==> src/rtl/alu_share_arbiter.sv <==
// Round-robin arbiter sharing one combinational ALU between two valid/ready requesters.
// One operation in flight: IDLE grants and latches operands, EXEC captures alu_y, RESP holds the result.
module alu_share_arbiter #(
  parameter int DATA_W = 64,
  parameter int OP_W   = 4
) (
  input  logic              clk,
  input  logic              rst_n,
  input  logic              req0_valid,
  output logic              req0_ready,
  input  logic [OP_W-1:0]   req0_op,
  input  logic [DATA_W-1:0] req0_a,
  input  logic [DATA_W-1:0] req0_b,
  input  logic              req1_valid,
  output logic              req1_ready,
  input  logic [OP_W-1:0]   req1_op,
  input  logic [DATA_W-1:0] req1_a,
  input  logic [DATA_W-1:0] req1_b,
  output logic              rsp_valid,
  input  logic              rsp_ready,
  output logic              rsp_id,
  output logic [DATA_W-1:0] rsp_data,
  output logic [OP_W-1:0]   alu_op,
  output logic [DATA_W-1:0] alu_a,
  output logic [DATA_W-1:0] alu_b,
  input  logic [DATA_W-1:0] alu_y
);

  typedef enum logic [1:0] {
    IDLE = 2'd0,
    EXEC = 2'd1,
    RESP = 2'd2
  } state_t;

  state_t              state_q, state_d;
  logic                prio_q, prio_d;
  logic                rsp_id_q, rsp_id_d;
  logic                rsp_valid_q, rsp_valid_d;
  logic [DATA_W-1:0]   rsp_data_q, rsp_data_d;
  logic [OP_W-1:0]     op_q, op_d;
  logic [DATA_W-1:0]   a_q, a_d;
  logic [DATA_W-1:0]   b_q, b_d;
  logic                grant0, grant1;

  // prio only breaks ties; a lone requester is granted regardless of it.
  always_comb begin
    grant0 = 1'b0;
    grant1 = 1'b0;
    if (rst_n && (state_q == IDLE)) begin
      grant0 = req0_valid && (!req1_valid || !prio_q);
      grant1 = req1_valid && (!req0_valid ||  prio_q);
    end
  end

  always_comb begin
    state_d     = state_q;
    prio_d      = prio_q;
    rsp_id_d    = rsp_id_q;
    rsp_valid_d = rsp_valid_q;
    rsp_data_d  = rsp_data_q;
    op_d        = op_q;
    a_d         = a_q;
    b_d         = b_q;
    case (state_q)
      IDLE: begin
        if (grant0) begin
          op_d     = req0_op;
          a_d      = req0_a;
          b_d      = req0_b;
          rsp_id_d = 1'b0;
          state_d  = EXEC;
        end else if (grant1) begin
          op_d     = req1_op;
          a_d      = req1_a;
          b_d      = req1_b;
          rsp_id_d = 1'b1;
          state_d  = EXEC;
        end
      end
      EXEC: begin
        rsp_data_d  = alu_y;
        rsp_valid_d = 1'b1;
        state_d     = RESP;
      end
      RESP: begin
        // The served port drops to lowest priority so a waiting port goes next.
        if (rsp_ready) begin
          rsp_valid_d = 1'b0;
          prio_d      = ~rsp_id_q;
          state_d     = IDLE;
        end
      end
      default: begin
        rsp_valid_d = 1'b0;
        state_d     = IDLE;
      end
    endcase
  end

  always_ff @(posedge clk) begin
    if (!rst_n) begin
      state_q     <= IDLE;
      prio_q      <= 1'b0;
      rsp_id_q    <= 1'b0;
      rsp_valid_q <= 1'b0;
      rsp_data_q  <= '0;
      op_q        <= '0;
      a_q         <= '0;
      b_q         <= '0;
    end else begin
      state_q     <= state_d;
      prio_q      <= prio_d;
      rsp_id_q    <= rsp_id_d;
      rsp_valid_q <= rsp_valid_d;
      rsp_data_q  <= rsp_data_d;
      op_q        <= op_d;
      a_q         <= a_d;
      b_q         <= b_d;
    end
  end

  assign req0_ready = grant0;
  assign req1_ready = grant1;
  assign rsp_valid  = rsp_valid_q;
  assign rsp_id     = rsp_id_q;
  assign rsp_data   = rsp_data_q;
  assign alu_op     = op_q;
  assign alu_a      = a_q;
  assign alu_b      = b_q;

endmodule

==> config.mk <==
export PLATFORM = ihp-sg13g2
export DESIGN_NAME = alu_share_arbiter
export DESIGN_NICKNAME = d
export VERILOG_FILES = /design/src/rtl/alu_share_arbiter.sv
export SDC_FILE = /design/constraint.sdc
export NUM_CORES = 1
export LEC_CHECK = 0
export ABC_CLOCK_PERIOD_IN_PS = 1500
export CAP_MARGIN = 20
export CORE_MARGIN = 25
export CORE_UTILIZATION = 35
export DETAILED_ROUTE_END_ITERATION = 10
export DONT_BUFFER_PORTS = 1
export PLACE_DENSITY_LB_ADDON = 0.1
export SLEW_MARGIN = 15
export SYNTH_ARGS = -nofsm -noshare
export SYNTH_HDL_FRONTEND = slang
export SYNTH_SLANG_ARGS = --single-unit
==> constraint.sdc <==
create_clock -name clk -period 1.5 [get_ports clk]
set_clock_uncertainty 0.15 [all_clocks]
set_input_delay 0.3 -clock clk [delete_from_list [all_inputs] [get_ports clk]]
set_output_delay 0.3 -clock clk [all_outputs]
set_load 0.005 [all_outputs]
### Word-level counts from Yosys, hierarchy flattened

Cells that the tools add are included.

* register bits after elaboration: 201
* bits in latches: 0
* RAM bits: 0
* ROM bits: 0
* input bits: 333
* output and inout port bits: 200
* logic and storage cells: 44
* memories: 0

* add/subtract/negate cells: 0
* multiply operators: 0
* divide/modulo/power cells: 0
* $lt $le $gt $ge: 0
* equality and inequality tests: 4
* shift-type cells: 0
* multiplexer cells: 16
* bitwise logic cells: 2
* reductions and logical operators: 14

Operators by type and width (number)
* 64-bit two-way mux: 4
* 4-bit two-way mux: 2
* 2-bit AND reduction: 4
* 2-bit two-way mux: 3
* 2-bit one-hot mux with 3 select lines: 1
* 1-bit two-way mux: 5
* 1-bit logical AND: 3
* 1-bit logical NOT: 3
* 3-bit != test (second input constant): 1
* 1-bit one-hot mux with 3 select lines: 1
* 2-bit by 1-bit equality test with 1-bit output (second input constant): 1
* 2-bit equality test (second input constant): 1
* 2-bit logical NOT: 1
* 1-bit logical OR: 2
* 2-bit != test (second input constant): 1
* 1-bit NOT: 2
* 2-bit nonzero test: 1

### Logic depth before layout (Yosys ltp)

Gate-level depths: netlist (run 1).

* word-level depth: 7
* gate-level depth with buffers: 9
* mapped depth without buffers: 5

### Worst setup path after synthesis (run 1)

Ideal clock, no wire load.

* path type: in2reg
* start point: in rst_n
* end point: reg a_q[0], in the netlist alu_a[0]
* library setup time: 0.124 ns
* arrival time: 1.000 ns
* required time: 1.226 ns
* slack: 0.226 ns
* stages on the path: 9
* cell sequence: buf_8 -> nor2b_2 -> nand4_1 -> buf_4 -> inv_8 -> buf_8 -> buf_8 -> a21oi_1 -> a21oi_1

* cells in the longest elaborated chain, start to end: 4
* elaborated cells on any way between the ends: 6

Ends and longest elaborated chain
* start: declaration: RTL line 8 `input logic rst_n,`
* 1-bit logical AND: RTL line 49 `if (rst_n && (state_q == IDLE)) begin`
* 1-bit two-way mux: RTL line 49
* 2-bit nonzero test (no source line)
* 2-bit AND reduction (no source line)
* end signal: assignment: RTL line 108 `a_q <= '0;`
* end signal: assignment: RTL line 117 `a_q <= a_d;`
* end: declaration: RTL line 41 `logic [DATA_W-1:0] a_q, a_d;`

Parallel ways exist; a longest one is shown, timed or not.
A chain may end at the register's enable or synchronous reset.

### Final worst setup path (run 1)

* start point: reg state_q[1]
* end point: out req0_ready

* cells in the longest elaborated chain, start to end: 3

Ends and longest elaborated chain
* start: declaration: RTL line 35 `state_t state_q, state_d;`
* start signal: assignment: RTL line 111 `state_q <= state_d;`
* 2-bit logical NOT: RTL line 49
* 1-bit logical AND: RTL line 49
* 1-bit two-way mux: RTL line 49
* end: declaration: RTL line 10 `output logic req0_ready,`

No other way between the ends.

==> reports/qor.yml, run 1 <==
clocking:
  clk_latency_ns: 0.30
  h-tree-depth: 2
  cts_made_buffers: 31
  root_buffer: "buf_8"
  path_clk_slew_ns: 0.03
  cts_tree: "built"
  cts_sinks: 201
  cts_buffer_depth: 3
placement:
  post-dp-hpwl_mm: 45.4
  placed_cell_area_um2: 19600
  port_buffers: 0
  place_congestion: 0.624
  dp.cells: 1305
layout:
  ff_latch_area_um2: 9850
  multi_input_comb_area_um2: 6390
  final_util_pct: 54.0
  instances_no_fill: 1657
  final_area_um2: 26200
  area_delta_synth_final_pct: 51.6
  fillerInstances: 2577
  antenna_cells: 0
  drive_gt1_share_pct: 7.42
  fin_nets: 1988
setup_path:
  setup.worst_path.class: "reg -> out"
  crit_start: "state_q[1]"
  cpPeakStageDelay_ns: 0.20
  cpMostUsedCell: "buf_16"
  rr_worst_depth: 10
  worst_r2r_endpoint: "alu_a[44]"
  cp.arrival_ns: 0.97
  crit_fanout: 8
  cp_cell_sequence: "inv_2, nand4_1, buf_4, inv_8, buf_16, buf_16"
  slowest_stage: "dfrbpq_2"
  worstPathRequired_ns: 1.05
  r2r_start: "state_q[1]"
  worstSetupStartpointType: "flop"
  r2r_slack_ns: 0.09
  worstSetupEndpointType: "primary output"
sta:
  drv_fanout: 0
  finalHoldViolations: 10
  whs_ns: -0.0140
  fmax_mhz: 704
  finalCriticalPeriod_ns: 1.42
  rsz0062_at_grt: "yes"
  min_period_over_period_pct: 94.7
  drv_slew: 0
  relSlewSlack_pct: 91.3
  setup-violations-final: 0
  worst_pin_slew_ns: 0.218
hold_path:
  min_path_type: "in -> reg"
  holdPathEnd: "alu_b[34]"
  min_from: "rst_n"
  whs_path_depth: 2
yosys:
  synth_flop_cell: "dfrbpq_1"
  ys_top_cells_by_area: "dfrbpq_1 (57%), a21oi_1 (17%), nand2_1 (8.3%), o21ai_1 (7.0%), nand2b_1 (3.5%)"
  syn_inst: 1044
  ys_seq_area_share_pct: 57.0
  synthDistinctLibCells: 22
  synth-seq-cells: 201
  syn_avg_cell_area_um2: 16.6
  yosysMostFrequentCell: "a21oi_1"
  netlist_top_cells_count: "a21oi_1 (331), dfrbpq_1 (201), nand2_1 (198)"
  synth_area_um2: 17300
  synth_top_cell_area_share_pct: 57.0
  synth_top_area_cell: "dfrbpq_1"
  yosys_warnings: 1
status:
  status: "finished, violations left"
  violations: "negative hold slack"
grt:
  grt_pass1_vias: 9766
  antenna_found_initial: 0
  grt_first_pass_wirelength_mm: 81.4
  overflow: 0
  grt_max_degree: 115
  grtUsageTotal_pct: 10.0
power:
  power.total_uw: 14500
  pwr-share-clk_pct: 32.1
  p_int_uw: 11800
  vdd.ir_drop.worst_mv: 6.73
  power_frac_seq_pct: 56.0
  power.density_nw_per_um2: 555
  total_leakage_power_uw: 1.63
  p_sw_uw: 2720
  p_comb_share_pct: 11.9
  switching_share_pct: 18.7
detailed_routing:
  drc: 0
  routed-via-count: 9787
  first_pass_iters: 5
  postRouteAntennaNets: 0
  drt-initial-drc-count: 632
  routed_wl_mm: 60.4
  wl_per_cell_um: 36.5
  viasPerCell: 5.91
job:
  drv_cap: 0
die:
  fp.dieH_um: 272
  nWellTaps: 0
  num_io_pins: 533
  core_um2: 48500
  initial_core_util_pct: 35.6
  die_x_um: 272
  rows: 58
  die_area_um2: 74100
## metal layers
layer	GRT usage [%]	share of wire [%]	routed length [um]
Metal5	0.0563	0.22	133
Metal4	1.04	5.0	3050
Metal3	16.5	45	27500
Metal2	23.4	49	29800
## metrics by stage
stage          setup slack, ns  TNS [ns]
2_1_floorplan            0.226         0
3_3_place_gp          -0.00549  -0.00549
3_5_place_dp            -0.214     -6.15
4_1_cts                 0.0117         0
5_1_grt                -0.0241   -0.0241
6_report                0.0798         0
## final cells by class
class | count | area share, %
multi-input cells | 741 | 24.4
tie cells | 201 | 5.57
repair buffers | 473 | 26.8
flip-flops and latches | 201 | 37.6
inverters | 6 | 0.201
clock buffers | 34 | 5.47
clock inverters | 1 | 0.0208
## layout by cell type, fill, tap and decap left out, drive strengths merged, types with 2 or more instances in the layout
cell type	synthesis	final
inv	6	7
nand3	2	2
nor2b	2	2
nor2	4	4
buf	95	201
dfrbpq	201	201
o21ai	133	133
tiehi	1	201
dlygate4sd3	0	306
nand2	198	198
a21oi	331	331
nand2b	66	66
## flip-flops by register name, summed over array words and instances, names as in the netlist
| signal | flops |
|---|---|
| rsp_id | 1 |
| state_q | 2 |
| alu_b | 64 |
| alu_a | 64 |
| alu_op | 4 |
| rsp_valid | 1 |
| rsp_data | 64 |
| prio_q | 1 |
## power groups by stage
stage	clock network [uW]	logic, uW	registers [uW]
final	4680	1730	8140
after global placement	0	1110	8210
after global routing	4950	1890	8180
after CTS	4750	1600	8150
after detailed placement	0	1120	8210
after floorplan	0	798	8020
## how the worst max path moves through the flow
| stage | to | cells past startpoint |
|---|---|---|
| after floorplan | alu_a[0] | 9 |
| after global placement | alu_a[30] | 8 |
| after detailed placement | alu_b[36] | 10 |
| after CTS | req0_ready | 6 |
| after global routing | req0_ready | 6 |
| final | req0_ready | 6 |
## kinds of logic (layout without fill, tap and decap cells)
family,count (synthesis),after routing,synth area share [%]
AOI/OAI and AO/OA,465,465,24.4
buffers and inverters,101,514,6.11
DFF,201,201,57.0
other,1,201,0.0420
and+or+nand+nor,276,276,12.4
## worst max-delay path: cells and delay by family, from the launching register on
| family | cells | cell delay [ns] |
|---|---|---|
| buffers and inverters | 5 | 0.32 |
| flip-flops | 1 | 0.20 |
| AND/OR/NAND/NOR | 1 | 0.14 |
## repair_timing
item | in CTS | in global routing
hold buffers | 270 | 36
endpoints found under the hold margin | 199 | 36
endpoints found under the setup margin | 3 | 34
pin swaps | 1 | 2
gates resized for setup | 2 | 14
setup buffers | 4 | 5
No activity file was read; power rests on OpenSTA's default activity.
==> inputs of run 2 (changes only) <==
ABC_CLOCK_PERIOD_IN_PS = 1300   (was 1500)
clock period = 1.3 ns   (was 1.5 ns; I/O delays follow)
==> run 2 against run 1 <==
  * Critical path type unchanged
  * Flip-flop and latch count is the same
  * Non-clock buffer count rose by 49
  * Combinational power up 29%
  * Critical path depth stayed put
  * Sequential power is 15% higher
  * First-iteration DRC count grew 0.79%
  * The run ends with negative hold slack, negative setup slack unresolved
  * Highest routed layer unchanged
==> reports/qor.yml, run 2 (same netlist as run 1, synthesis figures left out) <==
status:
  status: "finished, violations left"  # unchanged
  violations: "negative hold slack, negative setup slack"  # was negative hold slack
die:
  die_area_um2: 74100  # unchanged
  rows: 58  # unchanged
  num_io_pins: 533  # unchanged
  core_um2: 48500  # unchanged
  die_x_um: 272  # unchanged
  fp.dieH_um: 272  # unchanged
  initial_core_util_pct: 35.6  # unchanged
  nWellTaps: 0  # unchanged
setup_path:
  cp-endpoint: "req0_ready"  # unchanged
  crit_start: "prio_q"  # was state_q[1]
  setup.worst_path.class: "reg -> out"  # unchanged
  cp.arrival_ns: 0.97  # about the same
  worstPathRequired_ns: 0.89  # was 1.05 ns
  worst_r2r_endpoint: "alu_a[51]"  # was alu_a[44]
  r2r_slack_ns: -0.03  # was 0.09 ns
  worstSetupStartpointType: "flop"  # unchanged
  r2r_start: "prio_q"  # was state_q[1]
  rr_worst_depth: 9  # was 10
  worstSetupEndpointType: "primary output"  # unchanged
  crit_fanout: 8  # unchanged
clocking:
  cts_made_buffers: 31  # unchanged
  clk_latency_ns: 0.30  # about the same
  cts_sinks: 201  # unchanged
  h-tree-depth: 2  # unchanged
  root_buffer: "buf_8"  # unchanged
  path_clk_slew_ns: 0.03  # about the same
  cts_tree: "built"  # unchanged
  cts_buffer_depth: 3  # unchanged
sta:
  setup_ws_ns: -0.0768  # was 0.0798 ns
  fmax_mhz: 726
  drv_slew: 0  # unchanged
  setup-violations-final: 15  # was 0
  rsz0062_at_grt: "yes"  # unchanged
  finalHoldViolations: 18  # was 10
  whs_ns: -0.0658  # was -0.0140 ns
  min_period_over_period_pct: 106
  relSlewSlack_pct: 93.4  # was 91.3%
  drv_fanout: 0  # unchanged
  worst_pin_slew_ns: 0.166  # was 0.218 ns
  finalCriticalPeriod_ns: 1.38
detailed_routing:
  first_pass_iters: 5  # unchanged
  routed_wl_mm: 61.9  # was 60.4 mm
  routed-via-count: 10100  # was 9787
  viasPerCell: 5.91  # about the same
  wl_per_cell_um: 36.3  # was 36.5 um
  drt-initial-drc-count: 637  # was 632
  postRouteAntennaNets: 0  # unchanged
  drc: 0  # unchanged
placement:
  port_buffers: 0  # unchanged
  post-dp-hpwl_mm: 45.6  # was 45.4 mm
  place_congestion: 0.621  # was 0.624
  placed_cell_area_um2: 19600  # about the same
grt:
  overflow: 0  # unchanged
  antenna_found_initial: 0  # unchanged
  grtUsageTotal_pct: 10.2  # was 10.0%
  grt_pass1_vias: 9859  # was 9766
  grt_first_pass_wirelength_mm: 82.6  # was 81.4 mm
  grt_max_degree: 104  # was 115
layout:
  area_delta_synth_final_pct: 58.5  # was 51.6%
  fin_nets: 2037  # was 1988
  layout_common_cells: "dlygate4sd3_1 (331), a21oi_1 (314), tiehi (201), dfrbpq_1 (199), nand2_1 (195)"  # was a21oi_1 (329), dlygate4sd3_1 (306), tiehi (201), dfrbpq_1 (199), nand2_1 (198)
  final_area_um2: 27400  # was 26200 um^2
  fillerInstances: 2521  # was 2577
  ff_latch_area_um2: 9850  # unchanged
  drive_gt1_share_pct: 10.8  # was 7.42%
  antenna_cells: 0  # unchanged
  final_common_cell: "dlygate4sd3_1"  # was a21oi_1
  multi_input_comb_area_um2: 6480  # was 6390 um^2
hold_path:
  min_path_type: "in -> reg"  # unchanged
  min_from: "rst_n"  # unchanged
power:
  vdd.ir_drop.worst_mv: 16.0  # was 6.73 mV
  total_leakage_power_uw: 1.58  # was 1.63 uW
  power.density_nw_per_um2: 622  # was 555 nW/um^2
  power.total_uw: 17000  # was 14500 uW
job:
  drv_cap: 0  # unchanged
## run 2: cell count changes in the layout (fill, tap and decap cells not counted), moves of 4 or more
cell           change
a21oi_1           -15
a21oi_2           +15
buf_1             -18
buf_16             +9
buf_2             +23
buf_4              +4
buf_8              +6
dlygate4sd3_1     +25
## run 2: report_power, final
group          internal, uW  switching, uW  total, uW
sequential             9040            360       9400
combinational          1290            954       2240
clock                  3510           1890       5390
## run 2: how the worst min path moves through the flow
stage	to	slack, ns	depth (start not counted)
after floorplan	prio_q	0.14	2
after global routing	alu_b[41]	0.006	2
after global placement	prio_q	0.16	2
after detailed placement	prio_q	0.15	2
after CTS	alu_a[10]	-0.06	2
final	rsp_valid	-0.07	2
## run 2: timing repair
action | 4_1_cts | 5_1_grt
endpoints found under the hold margin | 200 | 58
endpoints found under the setup margin | 21 | 135
gates resized for setup | 26 | 83
setup buffers | 18 | 12
hold buffers | 273 | 58
pin swaps | 3 | 10
## run 2: worst max-delay path, cell delays in order, from the launching register on
cell and delay [ns]:
dfrbpq_2 0.19, nand2_1 0.04, nand4_1 0.15, buf_4 0.13, inv_8 0.03, buf_16 0.07
buf_16 0.07
## run 2: area by class of cell
cell class / count / area share (%)
flip-flops and latches: 201 / 36.0
repair buffers: 522 / 29.6
clock buffers: 34 / 5.23
tie cells: 201 / 5.33
inverters: 6 / 0.225
clock inverters: 1 / 0.0199
multi-input cells: 741 / 23.7
## run 2: through the flow
stage                     setup TNS (ns)  instances  utilization [%]  worst slack (ns)
after detailed placement          -29.08       1312             40.4            -0.392
after global placement            -21.17       1309             40.3            -0.207
after global routing               -4.56       1706             56.5            -0.146
final                             -0.243       1706             56.5           -0.0768
after floorplan                        0       1244                -            0.0664
after CTS                          -8.22       1635             53.1            -0.126
## run 2: metal layers
layer   routed length (um)  GRT usage, %
Metal2               31100          24.5
Metal3               27500          16.5
Metal4                3280         0.657
Metal5                  57             0
==> inputs of run 3 (changes only) <==
ABC_AREA = 1   (was unset)
==> run 3 against run 2 <==
  * Maximum frequency fell by 3.5%
  * Register-to-register slack got worse by 0.03 ns
  * Largest power group unchanged
  * Via count grew 15%
  * The run still ends with negative hold slack, negative setup slack unresolved
  * First-iteration DRC count decreased by 8.2%
  * Sequential power up 3.3%
  * Global-route usage shrank 0.68 points
  * Routed wire length is 7.9% higher
  * Combinational power up 39%
==> reports/qor.yml, run 3 <==
detailed_routing:
  drt-initial-drc-count: 585  # was 637
  routed_wl_mm: 66.8  # was 61.9 mm
  routed-via-count: 11600  # was 10100
  postRouteAntennaNets: 0  # unchanged
  wl_per_cell_um: 30.5  # was 36.3 um
  viasPerCell: 5.29  # was 5.91
  drc: 0  # unchanged
  first_pass_iters: 5  # unchanged
setup_path:
  cp.arrival_ns: 1.02  # was 0.97 ns
  worstPathRequired_ns: 0.89  # about the same
  setup.worst_path.class: "reg -> out"  # unchanged
  cp_cell_sequence: "nor3_2, buf_2, nand2_2, inv_2, buf_2, buf_8"  # was nand2_1, nand4_1, buf_4, inv_8, buf_16, buf_16
  crit_fanout: 4  # was 8
  cpMostUsedCell: "buf_2"  # was buf_16
  cpPeakStageDelay_ns: 0.19  # about the same
  worstSetupStartpointType: "flop"  # unchanged
  worstSetupEndpointType: "primary output"  # unchanged
  slowest_stage: "dfrbpq_2"  # unchanged
sta:
  finalHoldViolations: 43  # was 18
  drv_slew: 0  # unchanged
  rsz0062_at_grt: "yes"  # unchanged
  setup_ws_ns: -0.126  # was -0.0768 ns
  finalCriticalPeriod_ns: 1.43  # was 1.38 ns
  relSlewSlack_pct: 91.3  # was 93.4%
  fmax_mhz: 701  # was 726 MHz
  setup-violations-final: 122  # was 15
  whs_ns: -0.0587  # was -0.0658 ns
  worst_pin_slew_ns: 0.218  # was 0.166 ns
  min_period_over_period_pct: 110  # was 106%
  drv_fanout: 0  # unchanged
grt:
  grt_first_pass_wirelength_mm: 94.3  # was 82.6 mm
  antenna_found_initial: 0  # unchanged
  grt_max_degree: 135  # was 104
  grtUsageTotal_pct: 9.51  # was 10.2%
  overflow: 0  # unchanged
  metal2_usage_pct: 22.2  # was 24.5%
  grt_pass1_vias: 11800  # was 9859
  use_metal3_pct: 16.1  # was 16.5%
  grtUsagemetal4_pct: 0.347  # was 0.657%
  grt.busiest_layer: "Metal2"  # unchanged
layout:
  area_delta_synth_final_pct: 43.7  # was 58.5%
  antenna_cells: 0  # unchanged
  final_util_pct: 51.4  # was 56.5%
  layout_common_cells: "nand2_1 (381), nand3_1 (265), dlygate4sd3_1 (239), inv_1 (203), tiehi (201)"  # was dlygate4sd3_1 (331), a21oi_1 (314), tiehi (201), dfrbpq_1 (199), nand2_1 (195)
  final_common_cell: "nand2_1"  # was dlygate4sd3_1
  fillerInstances: 3442  # was 2521
  multi_input_comb_area_um2: 8990  # was 6480 um^2
  ff_latch_area_um2: 9850  # unchanged
  drive_gt1_share_pct: 15.7  # was 10.8%
  fin_nets: 2525  # was 2037
clocking:
  path_clk_slew_ns: 0.03  # about the same
  cts_tree: "built"  # unchanged
  cts_sinks: 201  # unchanged
  cts_made_buffers: 31  # unchanged
  root_buffer: "buf_8"  # unchanged
  h-tree-depth: 2  # unchanged
  clk_latency_ns: 0.31  # was 0.30 ns
  cts_buffer_depth: 3  # unchanged
yosys:
  synth_top_area_cell: "dfrbpq_1"  # unchanged
  ys_seq_area_share_pct: 46.2  # was 57.0%
  synth_flop_cell: "dfrbpq_1"  # unchanged
  ys_top_cells_by_area: "dfrbpq_1 (46%), nand2_1 (14%), nand3_1 (11%), nor2_1 (6.7%), inv_1 (5.2%)"  # was dfrbpq_1 (57%), a21oi_1 (17%), nand2_1 (8.3%), o21ai_1 (7.0%), nand2b_1 (3.5%)
  netlist_top_cells_count: "nand2_1 (397), nand3_1 (265), inv_1 (203)"  # was a21oi_1 (331), dfrbpq_1 (201), nand2_1 (198)
  yosys_warnings: 1  # unchanged
  syn_avg_cell_area_um2: 13.3  # was 16.6 um^2
  synth_area_um2: 21300  # was 17300 um^2
  syn_inst: 1603  # was 1044
  synth-seq-cells: 201  # unchanged
  synth_top_cell_area_share_pct: 46.2  # was 57.0%
  synthDistinctLibCells: 18  # was 22
  yosysMostFrequentCell: "nand2_1"  # was a21oi_1
power:
  p_comb_share_pct: 17.0  # was 13.2%
  total_leakage_power_uw: 2.05  # was 1.58 uW
  p_sw_uw: 3850  # was 3200 uW
  pwr-share-clk_pct: 29.9  # was 31.7%
  vdd.ir_drop.worst_mv: 12.8  # was 16.0 mV
  p_int_uw: 14400  # was 13800 uW
  power.density_nw_per_um2: 597  # was 622 nW/um^2
  switching_share_pct: 21.1  # was 18.8%
  power_frac_seq_pct: 53.1  # was 55.2%
die:
  core_um2: 59600  # was 48500 um^2
  num_io_pins: 533  # unchanged
  die_area_um2: 88100  # was 74100 um^2
  die_x_um: 297  # was 272 um
  fp.dieH_um: 297  # was 272 um
  rows: 64  # was 58
  initial_core_util_pct: 35.8  # was 35.6%
  nWellTaps: 0  # unchanged
hold_path:
  min_path_type: "in -> reg"  # unchanged
placement:
  post-dp-hpwl_mm: 51.2  # was 45.6 mm
  port_buffers: 0  # unchanged
  post-place-ws_ns: -0.351  # was -0.392 ns
  place_congestion: 0.631  # was 0.621
status:
  status: "finished, violations left"  # unchanged
  violations: "negative hold slack, negative setup slack"  # unchanged
job:
  drv_cap: 0  # unchanged
## run 3: cell types whose count changed after synthesis, sizes merged, moves of 67 or more
cell	delta
nand3	+263
nor2	+262
a21oi	-261
nand2	+201
inv	+200
o21ai	-67
## run 3: final cells by class
cell class              instances  share of cell area (%)
clock buffers                  34                    4.68
clock inverters                 1                  0.0178
inverters                     206                    3.73
multi-input cells            1068                    29.4
flip-flops and latches        201                    32.2
tie cells                     201                    4.76
repair buffers                483                    25.3
## run 3: cell families after synthesis
| kind of cell | count (synthesis) | share of synthesized area (%) |
|---|---|---|
| AND/OR/NAND/NOR | 932 | 35.3 |
| buffers and inverters | 333 | 12.7 |
| flip-flops | 201 | 46.2 |
| AO/OA/AOI/OAI | 136 | 5.79 |
| other | 1 | 0.0341 |
## run 3: routing by layer
layer | share of wire [%] | up-vias | wire length (um)
Metal1 | - | 6124 | -
Metal2 | 50 | 5196 | 33500
Metal3 | 47 | 274 | 31200
Metal4 | 3.1 | 2 | 2090
Metal5 | 0.034 | - | 23
## run 3: power by group through the flow
stage / sequential (uW) / clock (uW) / combinational [uW]
after floorplan: 9510 / 0 / 1640
after global placement: 9810 / 0 / 2180
after detailed placement: 9810 / 0 / 2210
after CTS: 9740 / 5570 / 2920
after global routing: 9790 / 5790 / 3420
final: 9710 / 5460 / 3110
## run 3: repair_timing
action / CTS / global route
hold endpoints to repair: 161 / 4
resized for setup: 87 / 99
setup buffers: 10 / 5
endpoints found under the setup margin: 134 / 152
cloned: 0 / 0
hold buffers: 237 / 4
pin swaps: 14 / 63
## run 3: path summary, 6_finish.rpt
path	slack [ns]	start	depth (start not counted)	to
setup reg to reg	-0.06	state_q[1]	10	alu_a[33]
hold / removal	-0.06	rst_n	2	rsp_data[55]
hold reg to reg	0.20	rsp_data[26]	2	rsp_data[26]
setup / recovery	-0.13	state_q[1]	6	req1_ready
## run 3: through the flow
step / std cells / hold slack, ns / power [uW] / cell area (um^2) / TNS, ns
after floorplan: 1803 / 0.130 / 11100 / 22800 / 0
after global placement: 1894 / 0.200 / 12000 / 23900 / -32.24
after detailed placement: 1896 / 0.203 / 12000 / 23900 / -37.79
after CTS: 2177 / 0.000512 / 18200 / 29900 / -9.50
after global routing: 2194 / 0.00673 / 19000 / 30600 / -21.84
final: 2194 / -0.0587 / 18300 / 30600 / -3.27
## run 3: worst max-delay path: cells and delay by family, from the launching register on
| family | cells | cell delay (ns) |
|---|---|---|
| buffers and inverters | 4 | 0.30 |
| DFF | 1 | 0.19 |
| and+or+nand+nor | 2 | 0.21 |
